## config.mk

```make
export PLATFORM = asap7
export DESIGN_NAME = sprite_row_fetcher
export DESIGN_NICKNAME = d
export VERILOG_FILES = /design/src/rtl/sprite_pkg.sv /design/src/rtl/sprite_line_buffer.sv /design/src/rtl/sprite_row_fetcher.sv
export SDC_FILE = /design/constraint.sdc
export NUM_CORES = 1
export LEC_CHECK = 0
export ABC_AREA = 1
export ABC_CLOCK_PERIOD_IN_PS = 600
export BUFFER_PORTS_ARGS = -buffer_cell BUFx2_ASAP7_75t_R
export CORE_MARGIN = 1
export CORE_UTILIZATION = 62
export CORNER = WC
export CTS_CLUSTER_SIZE = 24
export DETAILED_ROUTE_END_ITERATION = 6
export GPL_ROUTABILITY_DRIVEN = 1
export PLACE_DENSITY = 0.8
export REMOVE_ABC_BUFFERS = 1
export SLEW_MARGIN = 20
export SYNTH_ARGS = -nofsm -noshare
export SYNTH_HDL_FRONTEND = slang
export SYNTH_SLANG_ARGS = --single-unit
export TNS_END_PERCENT = 30
```

## constraint.sdc

```tcl
# times in ps, capacitances in fF
create_clock -name clk -period 600 [get_ports clk]
set_input_delay 0 -clock clk [delete_from_list [all_inputs] [get_ports clk]]
set_output_delay 0 -clock clk [all_outputs]
set_load 5 [all_outputs]
```

## src/rtl/sprite_pkg.sv

```systemverilog
// Shared constants and types for the sprite row fetch path.
package sprite_pkg;

  typedef enum logic [1:0] {
    UP    = 2'd0,
    RIGHT = 2'd1,
    DOWN  = 2'd2,
    LEFT  = 2'd3
  } orient_t;

  typedef enum logic {
    IDLE  = 1'b0,
    FETCH = 1'b1
  } fetch_state_t;

  localparam logic [3:0] EMPTY_SPRITE = 4'hF;
  localparam int         TILE_W       = 8;

endpackage

```

## src/rtl/sprite_line_buffer.sv

```systemverilog
// Double-buffered tile line store: writes land in the back bank, pixel reads come from the front bank.
module sprite_line_buffer
  import sprite_pkg::*;
#(
  parameter int TILES = 10,
  parameter int CW    = $clog2(TILES)
) (
  input  logic              clk,
  input  logic              reset,
  input  logic              front_bank,
  input  logic              wr_en,
  input  logic [CW-1:0]     wr_col,
  input  logic [TILE_W-1:0] wr_data,
  input  logic [CW-1:0]     rd_col,
  input  logic [2:0]        rd_x,
  output logic              pixel_on
);

  logic [TILE_W-1:0] mem [2][TILES];
  logic              back_bank;
  logic              rd_in_range;

  assign back_bank   = ~front_bank;
  assign rd_in_range = ({1'b0, rd_col} < (CW+1)'(TILES));

  // Stored slices are active-low; an erased entry (all ones) reads as blank.
  always_ff @(posedge clk) begin
    if (reset) begin
      for (int b = 0; b < 2; b++) begin
        for (int t = 0; t < TILES; t++) begin
          mem[b][t] <= '1;
        end
      end
      pixel_on <= 1'b0;
    end else begin
      if (wr_en) begin
        mem[back_bank][wr_col] <= wr_data;
      end
      pixel_on <= rd_in_range ? ~mem[front_bank][rd_col][rd_x] : 1'b0;
    end
  end

endmodule

```

## src/rtl/sprite_row_fetcher.sv

```systemverilog
// Per-scanline scheduler: walks the tile map, forwards each tile to the sprite ROM and
// captures the returned slice into the back bank of the line buffer.
//
//   state | meaning
//   IDLE  | back bank complete, waiting for line_start
//   FETCH | issuing map requests / draining the 2-stage map->ROM pipeline
module sprite_row_fetcher
  import sprite_pkg::*;
#(
  parameter  int TILES = 10,
  localparam int CW    = $clog2(TILES)
) (
  input  logic          clk,
  input  logic          reset,
  input  logic          line_start,
  input  logic [2:0]    line_index,
  output logic [CW-1:0] map_col,
  output logic          map_req,
  input  logic [3:0]    map_sprite_ID,
  input  logic [1:0]    map_orientation,
  output logic [3:0]    rom_sprite_ID,
  output logic [1:0]    rom_orientation,
  output logic [2:0]    rom_line_index,
  input  logic [7:0]    rom_data,
  input  logic [CW-1:0] pix_col,
  input  logic [2:0]    pix_x,
  output logic          pixel_on,
  output logic          busy,
  output logic          done,
  output logic          overrun
);

  fetch_state_t  state, next_state;
  logic          front_bank;
  logic [2:0]    line_idx_q;
  logic          req_d1, req_d2;
  logic [CW-1:0] col_d1, col_d2;
  logic          last_col;
  logic          wr_en;
  logic          last_wr;

  assign last_col = (map_col == CW'(TILES - 1));
  // A new line_start discards the write that would land in the same cycle.
  assign wr_en    = req_d2 && !line_start;
  assign last_wr  = wr_en && (col_d2 == CW'(TILES - 1));

  always_ff @(posedge clk) begin
    if (reset) begin
      state <= IDLE;
    end else begin
      state <= next_state;
    end
  end

  always_comb begin
    next_state = state;
    case (state)
      IDLE:    if (line_start) next_state = FETCH;
      FETCH: begin
        if (line_start)   next_state = FETCH;
        else if (last_wr) next_state = IDLE;
      end
      default: next_state = IDLE;
    endcase
  end

  always_comb begin
    busy            = (state == FETCH);
    overrun         = line_start && (state == FETCH) && !reset;
    rom_sprite_ID   = EMPTY_SPRITE;
    rom_orientation = UP;
    if (req_d1) begin
      rom_sprite_ID   = map_sprite_ID;
      rom_orientation = map_orientation;
    end
  end

  always_ff @(posedge clk) begin
    if (reset) begin
      map_col    <= '0;
      map_req    <= 1'b0;
      req_d1     <= 1'b0;
      req_d2     <= 1'b0;
      col_d1     <= '0;
      col_d2     <= '0;
      front_bank <= 1'b0;
      line_idx_q <= '0;
      done       <= 1'b0;
    end else begin
      done <= last_wr;
      if (line_start) begin
        front_bank <= ~front_bank;
        line_idx_q <= line_index;
        map_col    <= '0;
        map_req    <= 1'b1;
        req_d1     <= 1'b0;
        req_d2     <= 1'b0;
      end else begin
        if (map_req) begin
          if (last_col) map_req <= 1'b0;
          else          map_col <= map_col + CW'(1);
        end
        req_d1 <= map_req;
        col_d1 <= map_col;
        req_d2 <= req_d1;
        col_d2 <= col_d1;
      end
    end
  end

  assign rom_line_index = line_idx_q;

  sprite_line_buffer #(
    .TILES (TILES),
    .CW    (CW)
  ) u_line_buffer (
    .clk        (clk),
    .reset      (reset),
    .front_bank (front_bank),
    .wr_en      (wr_en),
    .wr_col     (col_d2),
    .wr_data    (rom_data),
    .rd_col     (pix_col),
    .rd_x       (pix_x),
    .pixel_on   (pixel_on)
  );

endmodule

```

==> results of run 1 <==
-- critical path, stage by stage, from the launching register on --
cell and delay, ps:
DFFHQNx3_ASAP7_75t_R 101, BUFx5_ASAP7_75t_R 114, AND2x2_ASAP7_75t_R 66, AOI211x1_ASAP7_75t_R 21, OAI21x1_ASAP7_75t_R 31, NOR2x1_ASAP7_75t_R 24
OAI21x1_ASAP7_75t_R 24, AOI21x1_ASAP7_75t_R 18, BUFx2_ASAP7_75t_R 31, NAND2x1_ASAP7_75t_R 18, BUFx2_ASAP7_75t_R 29, NAND2x1_ASAP7_75t_R 13
BUFx2_ASAP7_75t_R 30, AOI21x1_ASAP7_75t_R 17
-- layer usage --
layer,wire length (um),up-vias,global-route usage [%]
M7,0,-,0
M6,0,0,0
M5,29,2,1.92
M4,316,35,3.51
M3,1380,569,26.1
M2,994,4767,29.9
M1,-,3363,-
-- logic make-up after synthesis --
| family | Yosys count | share of synthesized area, % |
|---|---|---|
| buf+inv | 134 | 6.13 |
| simple gates | 246 | 17.9 |
| compound gates | 367 | 34.1 |
| flops | 183 | 41.9 |
-- cell usage in the layout, fill, tap and decap left out, types with 2 or more instances in the layout --
master,n
INVx2_ASAP7_75t_R,3
INVx1_ASAP7_75t_R,75
INVx3_ASAP7_75t_R,3
NOR2x1_ASAP7_75t_R,66
AND2x2_ASAP7_75t_R,61
AO21x1_ASAP7_75t_R,102
OA21x2_ASAP7_75t_R,43
OR2x2_ASAP7_75t_R,6
NAND2x2_ASAP7_75t_R,4
AND3x1_ASAP7_75t_R,10
BUFx6f_ASAP7_75t_R,3
NOR2x2_ASAP7_75t_R,16
AOI21x1_ASAP7_75t_R,32
BUFx2_ASAP7_75t_R,120
AOI221x1_ASAP7_75t_R,2
OAI21x1_ASAP7_75t_R,65
NAND2x1_ASAP7_75t_R,69
BUFx10_ASAP7_75t_R,18
OR3x1_ASAP7_75t_R,11
AOI22x1_ASAP7_75t_R,83
DFFHQNx1_ASAP7_75t_R,182
AOI211x1_ASAP7_75t_R,24
BUFx4f_ASAP7_75t_R,3
AO22x1_ASAP7_75t_R,15
INVx5_ASAP7_75t_R,2
-- metrics by stage --
| stage | setup WS (ps) | instance area [um2] | cells |
|---|---|---|---|
| after global routing | 0.902 | 141 | 1134 |
| after floorplan | -635 | 123 | 875 |
| after detailed placement | 32.9 | 131 | 1048 |
| final | 11.0 | 141 | 1134 |
| after global placement | 43.8 | 131 | 1048 |
| after CTS | 23.2 | 141 | 1133 |
-- sequential cells by signal, summed over array words and instances, names as in the netlist, named ones only --
| signal | cells |
|---|---|
| u_line_buffer.mem | 160 |
| req_d1 | 1 |
| req_d2 | 1 |
| u_line_buffer.pixel_on | 1 |
| map_col | 4 |
| front_bank | 1 |
| col_d1 | 4 |
| busy | 1 |
| done | 1 |
| col_d2 | 4 |
| rom_line_index | 3 |
| map_req | 1 |
-- what timing repair did --
action	4_1_cts	5_1_grt
hold buffers	54	1
endpoints found under the setup margin	0	19
endpoints found under the hold margin	98	1
resized for setup	0	0
-- power by group through the flow --
stage	logic [W]	clock network (W)	registers [W]
5_1_grt	0.0000764	0.000244	0.000293
3_5_place_dp	0.0000682	0	0.000303
2_1_floorplan	0.0000490	0	0.000304
3_3_place_gp	0.0000675	0	0.000303
4_1_cts	0.0000727	0.000236	0.000293
6_report	0.0000734	0.000235	0.000293
-- layout make-up --
cell class	instances	share of cell area (%)
multi-input combinational	613	46.9
clock buffer	24	3.29
tap	104	2.15
timing repair buffer	124	6.61
sequential	183	37.9
clock inverter	7	0.610
inverter	79	2.51
-- worst paths after layout --
check / startpoint / endpoint / slack [ps] / cells after the start
setup / recovery: flop / u_line_buffer.pixel_on$_SDFF_PP0_ / 11 / 13
hold / removal: reset / map_col[3]$_SDFFE_PP0P_ / 5 / 5
setup reg to reg: flop / u_line_buffer.pixel_on$_SDFF_PP0_ / 11 / 13
hold reg to reg: u_line_buffer.mem[0][3]$_SDFFCE_PN1P_ / u_line_buffer.mem[0][3]$_SDFFCE_PN1P_ / 77 / 1
==> results.txt, run 1 <==
* Synthesized cell area: between 100 and 150 um2
* Core occupancy in the finished layout: between 70 and 80%
* Via count of the first global-routing pass: 7939
- Counting the buffers created by CTS gives 17.
- The final hold violation count is 0.
* Post-CTS setup buffer count: 0
- Cell internal power was estimated by the tool at 0.000445 W.
* Clock-pin slew reported for the worst setup and hold paths after clock tree synthesis: roughly 26 ps
- Cells with a size suffix above 1 make up 28.3% of the layout.
- The share of synthesized area in the top cell type comes to about two fifths.
- Synthesis instantiated 27 different standard cells from the library.
- Clk sink count: between 150 and 200
* Run status: completed
* Cell area power density: about 4300 mW/mm2
- Fraction of the yosys area taken by sequential cells: between 40% and 50%
* Number of detailed-routing iterations run before antenna repair: 4
- Nature of the critical path startpoint: flop
- DRC violation count after routing: 0
* CTS tree: built
* Slew Limit Fails: 0
- Each instance of the synthesized netlist takes up on average between 0.1 and 0.15 um2.
* Worst-case clock skew: 8.58 ps
* Cell types with the highest counts after synthesis: DFFHQNx1_ASAP7_75t_R (183), AO21x1_ASAP7_75t_R (102), AOI22x1_ASAP7_75t_R (83), INVx1_ASAP7_75t_R (77), NAND2x1_ASAP7_75t_R (69)
- The floorplan step set the die height to between 15 and 20 um.
- The later pin in the worst-skew pair is clocked with a latency of roughly 130 ps.
- Across the run, the number of max-cap violations was 0.
- Static timing analysis puts the maximum clock frequency at roughly 1700 MHz.
* Worst hold slack: around 4.8 ps
* Leak pwr: 1640 nW
* Fraction of power spent switching nets: about 26%
- The cell sitting at the root of the clock tree is a BUFx4_ASAP7_75t_R.
- Final wirelength: 2720 um
- The clock passes through at most 2 buffers.
- DFFHQNx1_ASAP7_75t_R takes more of the synthesized area than any other cell.
* Die span in x: 16.3 um
- Final antenna diode count: 0
* Die Outline Area: 267 um2
- In this run the count of I/O pins placed on the die edge is 45.
* Most frequent cell after synthesis: DFFHQNx1_ASAP7_75t_R
* Global-route wire length before repair: 4230 um
* Number of buffer cells added on primary ports: between 40 and 50
- Power comes to between 0.0006 and 0.0007 W.
* CP Capture Type: flop
- The final route contains 8736 vias.
- The analysis attributes to net switching a power of ~0.00016 W.
* Mean number of vias per cell: ~7.7
- Worst slew margin relative to its limit: 26.9%
- The share of total power dissipated in the clock network is about two fifths.
- The worst-case IR drop observed on VDD is between 2000 and 2500 uV.
- Area occupied by multi-input gates: 66.2 um2
- In the final timing run, aggregate negative setup slack is 0 ps.
- The path class of the tightest hold or removal check is primary input to flop.
- Counting the fill cells in the layout gives 910.
- Setup repair after global routing missed its margin: no
- Cell Rows: 52
- The setup path with the least slack is of type flop to flop.
- Of all nets on the critical path, the largest fanout is 83.
- Mapped Cells: 930
* Ratio of final minimum period to clock period: between 90 and 100%
- Total grt overflow: 0
- At the end of routability-driven placement, the weighted congestion stood at around 0.55.
* Ranking of synthesized cells by area: DFFHQNx1_ASAP7_75t_R (42%), AOI22x1_ASAP7_75t_R (9.5%), AO21x1_ASAP7_75t_R (7.0%)
- For the pin with the worst max-slew slack, the measured transition is about 230 ps.
- Per-cell routed wire length: around 2.4 um
- For the finished layout, the period the worst path requires is roughly 590 ps.
* Share of flip-flops with an asynchronous set or reset after synthesis: 0%
* Synthesis Warnings: 1
- Setup violations remaining at the end of the flow were counted as 0.
* Maximum number of pins on one net before global-route repair: between 80 and 90
- After synthesis the netlist holds a flip-flop and latch count of ~180.
- Primary flip-flop cell chosen by synthesis mapping: DFFHQNx1_ASAP7_75t_R
- Starting utilization of the core area: 63.6%
* Sequential power share: between 40% and 50%
- The H-tree was split into 4 levels.
- Logic gate share of total power: between 10% and 20%
* Detailed router's first-iteration violation count: ~160
- In this run the standard cell core region covers 200 um2.
* GRT Util Overall: approximately an eighth
* Critical Path RT: about 700 ps
- The sequential cells in the finished layout cover a total of about 53 um2.
* Antenna Nets Post-Route: 0
- STA puts the critical path data arrival time at slightly below 700 ps.
- In the final design database the tool counted 1045 nets.
- Summed over all nets, the half-perimeter wirelength after detailed placement is 1820 um.
- From synthesis to final layout, the design area changed by 10.7%.
Note: power is estimated with default switching activity, not from simulation.
==> run 2, diff against run 1 <==
- CELL_PAD_IN_SITES_DETAIL_PLACEMENT: default -> 0
- CELL_PAD_IN_SITES_GLOBAL_PLACEMENT: default -> 2
- CORE_UTILIZATION: 62 -> 42
- CTS_CLUSTER_DIAMETER: default -> 5
==> run 2 against run 1 <==
Flip-flop and latch count stayed put. Sequential power hardly changed. Maximum frequency is 0.11% lower. Hold slack worse by 1.2 ps. Clock skew is 0.33 ps higher. Register-to-register slack hardly changed. Critical endpoint unchanged.
==> results.txt, run 2 (same netlist as run 1, synthesis figures left out) <==
- Total vias in the final route: about 8700
- The final hold violation count was 0.
- GRT Util Overall: 9.97%
- The number of max-slew violations in the final report came to 0.
- The pre-antenna-repair detailed-routing pass consisted of 4 iterations.
* M2 wire length: roughly 1300 um
* Sum of M3 wire segment lengths after detailed routing: about 1600 um
* Instance count after placement with tap cells included: roughly 1100
- Via count of the first global-routing pass: ~8000
- The number of antenna diodes in the final layout is 0.
- The worst-case IR drop observed on VDD is roughly 1500 uV.
- The floorplan has 64 rows.
* Post-route non-filler standard cell count: approximately 1200
- Summed over all nets, the half-perimeter wirelength after detailed placement is between 2000 and 2500 um.
- Buffers inserted during clock tree synthesis total 17.
- STA classifies the critical path startpoint as a flop.
- The die covers about 380 um2.
* Data arrival, critical path: approximately 710 ps
- Post-CTS timing repair inserted 0 buffers for setup.
- Across the routed clock network, the largest skew measured is 8.91 ps.
- In the final design database the tool counted ~1100 nets.
* Final wirelength: a little over 3000 um
* Actual slew at the worst max-slew pin: 242 ps
- For the worst setup path, the data required time is 719 ps.
* Number of flip-flops in the largest register: 160
- Run status: completed
- Clock latency on the worst-skew pair, taken at its later pin, is 127 ps.
- Clock tree synthesis selected as its root buffer the cell BUFx4_ASAP7_75t_R.
- Die span in x: around 19 um
- TritonCTS built the clock tree.
- Across all hold checks on the routed design, the worst slack comes to ~3.6 ps.
- Detailed router's first-iteration violation count: 158
- The first global-routing pass estimated 4620 um of wire.
- Derived from the worst setup path, the maximum achievable clock frequency is about 1700 MHz.
* Die Y-Extent: 19.4 um
- For this design, the sink count on the clock tree is 183.
* Busiest layer in global routing: M2
- Fraction of final layout cells sized beyond drive strength 1: roughly 30%
* Starting utilization of the core area: about 43%
- Worst slew margin relative to its limit: about a quarter
* Leak pwr: approximately 1700 nW
* Number of ports placed on the die boundary: 45
* Number of buffer cells added on primary ports: between 40 and 50
- Antenna Nets Post-Route: 0
- For this run, global-route usage on M4 was measured as 1.96%.
* Commonest non-fill, non-tap cell in the layout: DFFHQNx1_ASAP7_75t_R
- Entering global routing, the biggest net connects 68 pins.
* Most used cells in the layout excluding fill and tap cells: DFFHQNx1_ASAP7_75t_R (182), BUFx2_ASAP7_75t_R (134), AO21x1_ASAP7_75t_R (102), AOI22x1_ASAP7_75t_R (83), INVx1_ASAP7_75t_R (75)
* Cell area power density: about 4500 mW/mm2
- Using the TritonRoute via totals, the vias-per-cell ratio works out to ~7.4.
* Area growth from synthesis to layout: 13.0%
* Routability congestion estimate: around 0.56
* DRC violation count after routing: 0
- CP Capture Type: flop
- The tool flagged a number of max-cap violations equal to 0.
- For this run, global-route usage on M3 was measured as between 20% and 30%.
- Max FO, Critical Path: 67
* Max Buffers Root-to-Sink: 2
- Setup violations remaining at the end of the flow were counted as 0.
- The critical path is of the flop to flop type.
* Per-cell routed wire length: approximately 2.6 um
- In this run the worst hold path is classified as primary input to flop.
- After layout, the minimum clock period comes to between 500 and 600 ps.
- Ratio of final minimum period to clock period: 98.3%
- M2 routing resource usage after global routing: a little under a quarter
- In the detailed route, the total length drawn on M4 is approximately 180 um.
* Min-Delay Startpoint: rom_data[5]
* Setup repair after global routing missed its margin: no
- After clock tree synthesis, the clock-pin slew on the worst setup and hold paths is 27 ps.
- Largest register by flop count: u_line_buffer.mem
- After global routing the overflow that remains totals 0.
- The core region is roughly 300 um2.
- The H-tree was split into 4 levels.
==> run 2: changes by cell type in the layout (fill, tap and decap cells not counted) <==
cell,delta
BUFx2_ASAP7_75t_R,+14
BUFx24_ASAP7_75t_R,+3
BUFx3_ASAP7_75t_R,+1
BUFx4f_ASAP7_75t_R,-1
BUFx6f_ASAP7_75t_R,+1
INVx3_ASAP7_75t_R,-2
INVx4_ASAP7_75t_R,-1
INVx5_ASAP7_75t_R,+1
INVx6_ASAP7_75t_R,-1
==> run 2: area by class of cell <==
class / instances / area, um2
tap: 128 / 3.73
inverter: 79 / 3.56
fill: 1529 / 156
multi-input combinational: 613 / 66.2
timing repair buffer: 138 / 10.4
sequential: 183 / 53.4
clock inverter: 4 / 0.598
clock buffer: 28 / 5.98
==> run 2: per-stage QoR <==
step	power, W	utilization, %	setup WS, ps	TNS, ps	cell area, um2
finish	0.000643	48.0	10.4	0	144
global route	0.000657	48.0	1.08	0	144
detailed placement	0.000374	44.3	88.1	0	133
global placement	0.000374	44.3	90.8	0	133
floorplan	0.000354	-	-635	-635	123
CTS	0.000645	48.0	5.88	0	144
==> run 2: what timing repair did <==
action | 4_1_cts | 5_1_grt
resized for setup | 0 | 2
hold buffers | 60 | 2
hold endpoints to repair | 77 | 2
setup endpoints to repair | 0 | 1
==> run 2: final timing paths <==
kind	end	cells past startpoint	slack, ps
max	u_line_buffer.pixel_on$_SDFF_PP0_	14	10
min reg2reg	u_line_buffer.mem[0][0]$_SDFFCE_PN1P_	1	79
min	u_line_buffer.mem[0][5]$_SDFFCE_PN1P_	6	4
max reg2reg	u_line_buffer.pixel_on$_SDFF_PP0_	14	10
==> run 2: critical path, cell delays in order, from the launching register on <==
cell                  delay (ps)
DFFHQNx3_ASAP7_75t_R         128
BUFx6f_ASAP7_75t_R            73
AND2x2_ASAP7_75t_R            60
AOI211x1_ASAP7_75t_R          26
OAI21x1_ASAP7_75t_R           27
NAND2x1_ASAP7_75t_R           37
OAI21x1_ASAP7_75t_R           23
AOI21x1_ASAP7_75t_R           23
BUFx2_ASAP7_75t_R             31
NAND2x1_ASAP7_75t_R           13
BUFx2_ASAP7_75t_R             30
NAND2x1_ASAP7_75t_R           16
BUFx2_ASAP7_75t_R             28
AOI21x1_ASAP7_75t_R           12
BUFx2_ASAP7_75t_R             29
==> run 2: layer usage <==
| layer | vias up | part of all wire [%] |
|---|---|---|
| M1 | 3392 | - |
| M2 | 4961 | 42 |
| M3 | 338 | 51 |
| M4 | 37 | 5.8 |
| M5 | 0 | 1.2 |
| M6 | 0 | 0 |
| M7 | - | 0 |
==> run 2: where the power goes <==
group | switching [W] | internal [W] | leakage [nW]
registers | 0.00000397 | 0.000289 | 594
logic | 0.0000476 | 0.0000276 | 963
clock network | 0.000107 | 0.000167 | 131
total | 0.000159 | 0.000483 | 1690
==> run 3, diff against run 2 <==
--- a/config.mk
+++ b/config.mk
@@ -19,3 +19,3 @@
 export GPL_ROUTABILITY_DRIVEN = 1
-export PLACE_DENSITY = 0.8
+export PLACE_DENSITY_LB_ADDON = 0.1
 export REMOVE_ABC_BUFFERS = 1
==> constraint.sdc (replaced) <==
# times in ps, capacitances in fF
create_clock -name clk -period 600 [get_ports clk]
set_input_delay 120 -clock clk [delete_from_list [all_inputs] [get_ports clk]]
set_output_delay 120 -clock clk [all_outputs]
set_load 5 [all_outputs]
==> run 3 against run 2 <==
Combinational power is 4.2% lower. Via count is 2.4% lower. Non-clock buffer count is 49 lower. Clock power is 9.9% lower. Utilization is 1.0 points lower. Die area stayed put. Maximum frequency is 6.4% higher. Largest cell class unchanged.
==> results.txt, run 3 (same netlist as run 1, synthesis figures left out) <==
- The final critical path takes up between 90 and 100% of the cycle.
* Most used cells in the layout excluding fill and tap cells: DFFHQNx1_ASAP7_75t_R (182), AO21x1_ASAP7_75t_R (102), AOI22x1_ASAP7_75t_R (83), INVx1_ASAP7_75t_R (75), BUFx2_ASAP7_75t_R (75)
* Via count of the first global-routing pass: slightly below 8000
- CORE AREA: roughly 300 um2
- Final wirelength: roughly 3100 um
* Sum of M3 wire segment lengths after detailed routing: roughly 1500 um
* Clock-pin slew reported for the worst setup and hold paths after clock tree synthesis: 25 ps
- Final setup violation count: 0
- Post-route non-filler standard cell count: roughly 1100
- Net switching power of the design: ~0.00016 W
- Measured against its own limit, the worst slew margin works out to between 20% and 30%.
- In this run the horizontal extent of the chip is 19.4 um.
- Min-Delay Startpoint: line_index[2]
- Die Outline Area: around 380 um2
- Static timing analysis puts the maximum clock frequency at between 1500 and 2000 MHz.
- Worst Hold Path Cells: 2
- After detailed routing, the average wire length per cell comes to between 2 and 3 um.
* Cell area power density: about 4400 mW/mm2
* Data arrival, critical path: slightly below 700 ps
- Number of buffer cells added on primary ports: 44
* Worst voltage drop across the vdd grid: ~1700 uV
- Quantity of gates resized following cts: 0
- The cell family contributing the most delay on the critical path is simple AND/OR/NAND/NOR gates.
* Worst-case clock skew: 9.65 ps
- The register with the most flip-flops in the layout has between 150 and 200 of them.
* Cell at the root of the clock tree: BUFx4_ASAP7_75t_R
* Most common cell on crit path: NAND2x1_ASAP7_75t_R
* Nature of the critical path startpoint: flop
* Final antenna diode count: 0
- The number of max-slew violations in the final report came to 0.
* Area occupied by multi-input gates: between 60 and 70 um2
- GRT Util Overall: under 10%
- Setup slack on the critical path of the routed design comes to 46.1 ps.
- Cell Rows: 64
- In this run the worst path has a maximum fanout of 42.
- Detailed router's first-iteration violation count: between 150 and 200
- Filler instances: ~1500
* Endpoints failing hold: 0
- Int Power: 0.000449 W
- Dividing the detail-routed via count by the number of cells gives approximately 7.6.
* R2R setup slack: 46 ps
* Fraction of power spent switching nets: approximately a quarter
- STA puts the critical path data required time at approximately 720 ps.
- Number of buffers inserted during clock tree synthesis: 17
* Worst reg2reg path endpoint: u_line_buffer.pixel_on$_SDFF_PP0_
* Routability congestion estimate: approximately 0.55
- The number of setup buffers added after CTS is 0.
- Cells with a size suffix above 1 make up about a quarter of the layout.
- For the worst-skew pair, the clock arrives at the later sink with an insertion delay of around 130 ps.
- The routed layout has ~8500 vias.
* Final period demand of the worst path: about 550 ps
* Total grt overflow: 0
* Core occupancy in the finished layout: between 40% and 50%
- Max H-tree Level: 4
- The worst hold path belongs to the class primary input to flop.
- Part of the power in the clock network: approximately two fifths
- Detailed placement ended at an HPWL of about 2100 um.
- Max Buffers Root-to-Sink: 2
* Path depth of the worst reg2reg path: 12
- Cells along the critical path: BUFx6f > BUFx16f > BUFx16f > AND2x2 > AOI211x1 > OAI21x1 > NAND2x1 > OAI21x1 > NAND2x1 > AOI21x1 > NAND2x1 > AOI21x1
* Max-cap violation count: 0
- Run status: completed
* Combined buffer and inverter count along the critical path: 3
- Worst slack after detailed placement: about 18 ps
- Wire length on M4: 187 um
* Hold EP: rom_line_index[2]$_SDFFE_PP0P_
- Sequential power share: between 40% and 50%
- The worst setup path is captured at a flop.
- Critical path type: flop to flop
- Global-route wire length before repair: about 4600 um
- Among all stages on the critical path, the largest delay is contributed by DFFHQNx3_ASAP7_75t_R.
* Leak pwr: about 1600 nW
- Before antenna repair, the detailed router went through 3 iterations.
- At the pin with the least slew margin, the transition time is 244 ps.
- Number of ports placed on the die boundary: 45
- M2 wire length: between 1000 and 1500 um
* Starting utilization of the core area: 42.5%
* # nets final: slightly above 1000
- CTS tree: built
* Instance count after placement with tap cells included: ~1100
- The die is 19.4 um tall.
- Summing all flip-flop and latch instances after layout gives about 53 um2.
- The library cell used most frequently in the layout, excluding fill and tap cells, is DFFHQNx1_ASAP7_75t_R.
* Sum of negative setup slack: 0 ps
- In this run, post-CTS hold repair placed 0 buffers.
* Area growth from synthesis to layout: 10.6%
- Clk sink count: about 180
* Maximum number of pins on one net before global-route repair: 84
* Largest register by flop count: u_line_buffer.mem
- Antenna Nets Post-Route: 0
- Logic gate share of total power: roughly an eighth
- On the worst path, the slowest cell contributes a delay of between 100 and 150 ps.
* Setup repair after global routing missed its margin: no
- DRC violation count after routing: 0
## run 3: area by class of cell
cell class / instances / area share (%)
well taps: 128 / 2.65
flip-flops and latches: 183 / 37.9
multi-input cells: 613 / 47.0
repair buffers: 89 / 5.35
inverters: 79 / 2.52
clock inverters: 9 / 1.21
clock buffers: 23 / 3.35
## run 3: worst max path at each step
stage                      startpoint                                endpoint  slack, ps  cells past startpoint
floorplan                        flop       u_line_buffer.pixel_on$_SDFF_PP0_       -635                     10
global placement           line_start      u_line_buffer.mem[1][38]$_DFFE_PP_         26                     10
detailed placement         line_start  u_line_buffer.mem[0][69]$_SDFFCE_PN1P_         18                     10
CTS                 req_d2$_SDFF_PP0_  u_line_buffer.mem[0][69]$_SDFFCE_PN1P_         78                      9
global route                     flop       u_line_buffer.pixel_on$_SDFF_PP0_         34                     12
finish                           flop       u_line_buffer.pixel_on$_SDFF_PP0_         46                     12
## run 3: worst register-to-register path: cells and delay by family, from the launching register on
family | cells | stage delay (ps)
buffers and inverters | 3 | 156
AND/OR/NAND/NOR | 4 | 150
AO/OA/AOI/OAI | 5 | 122
flip-flops | 1 | 119
## run 3: through the flow
| stage | total power, W | hold slack [ps] | instance area, um2 |
|---|---|---|---|
| floorplan | 0.000354 | 74.9 | 123 |
| global placement | 0.000374 | 77.9 | 133 |
| detailed placement | 0.000374 | 78.8 | 133 |
| CTS | 0.000614 | 19.3 | 140 |
| global route | 0.000628 | 13.2 | 141 |
| finish | 0.000613 | 23.8 | 141 |
## run 3: routing by layer
metal	up-vias	GRT usage [%]	share of wire [%]
M6	0	0	0
M4	35	2.10	6.1
M1	3294	-	-
M2	4827	23.7	43
M5	0	2.11	1.8
M3	362	20.4	50
M7	-	0	0
## run 3: power groups by stage
stage	Clock [W]	Combinational [W]	Sequential, W
2_1_floorplan	0	0.0000490	0.000304
3_3_place_gp	0	0.0000713	0.000303
3_5_place_dp	0	0.0000714	0.000303
4_1_cts	0.000249	0.0000716	0.000293
5_1_grt	0.000258	0.0000766	0.000293
6_report	0.000247	0.0000730	0.000293
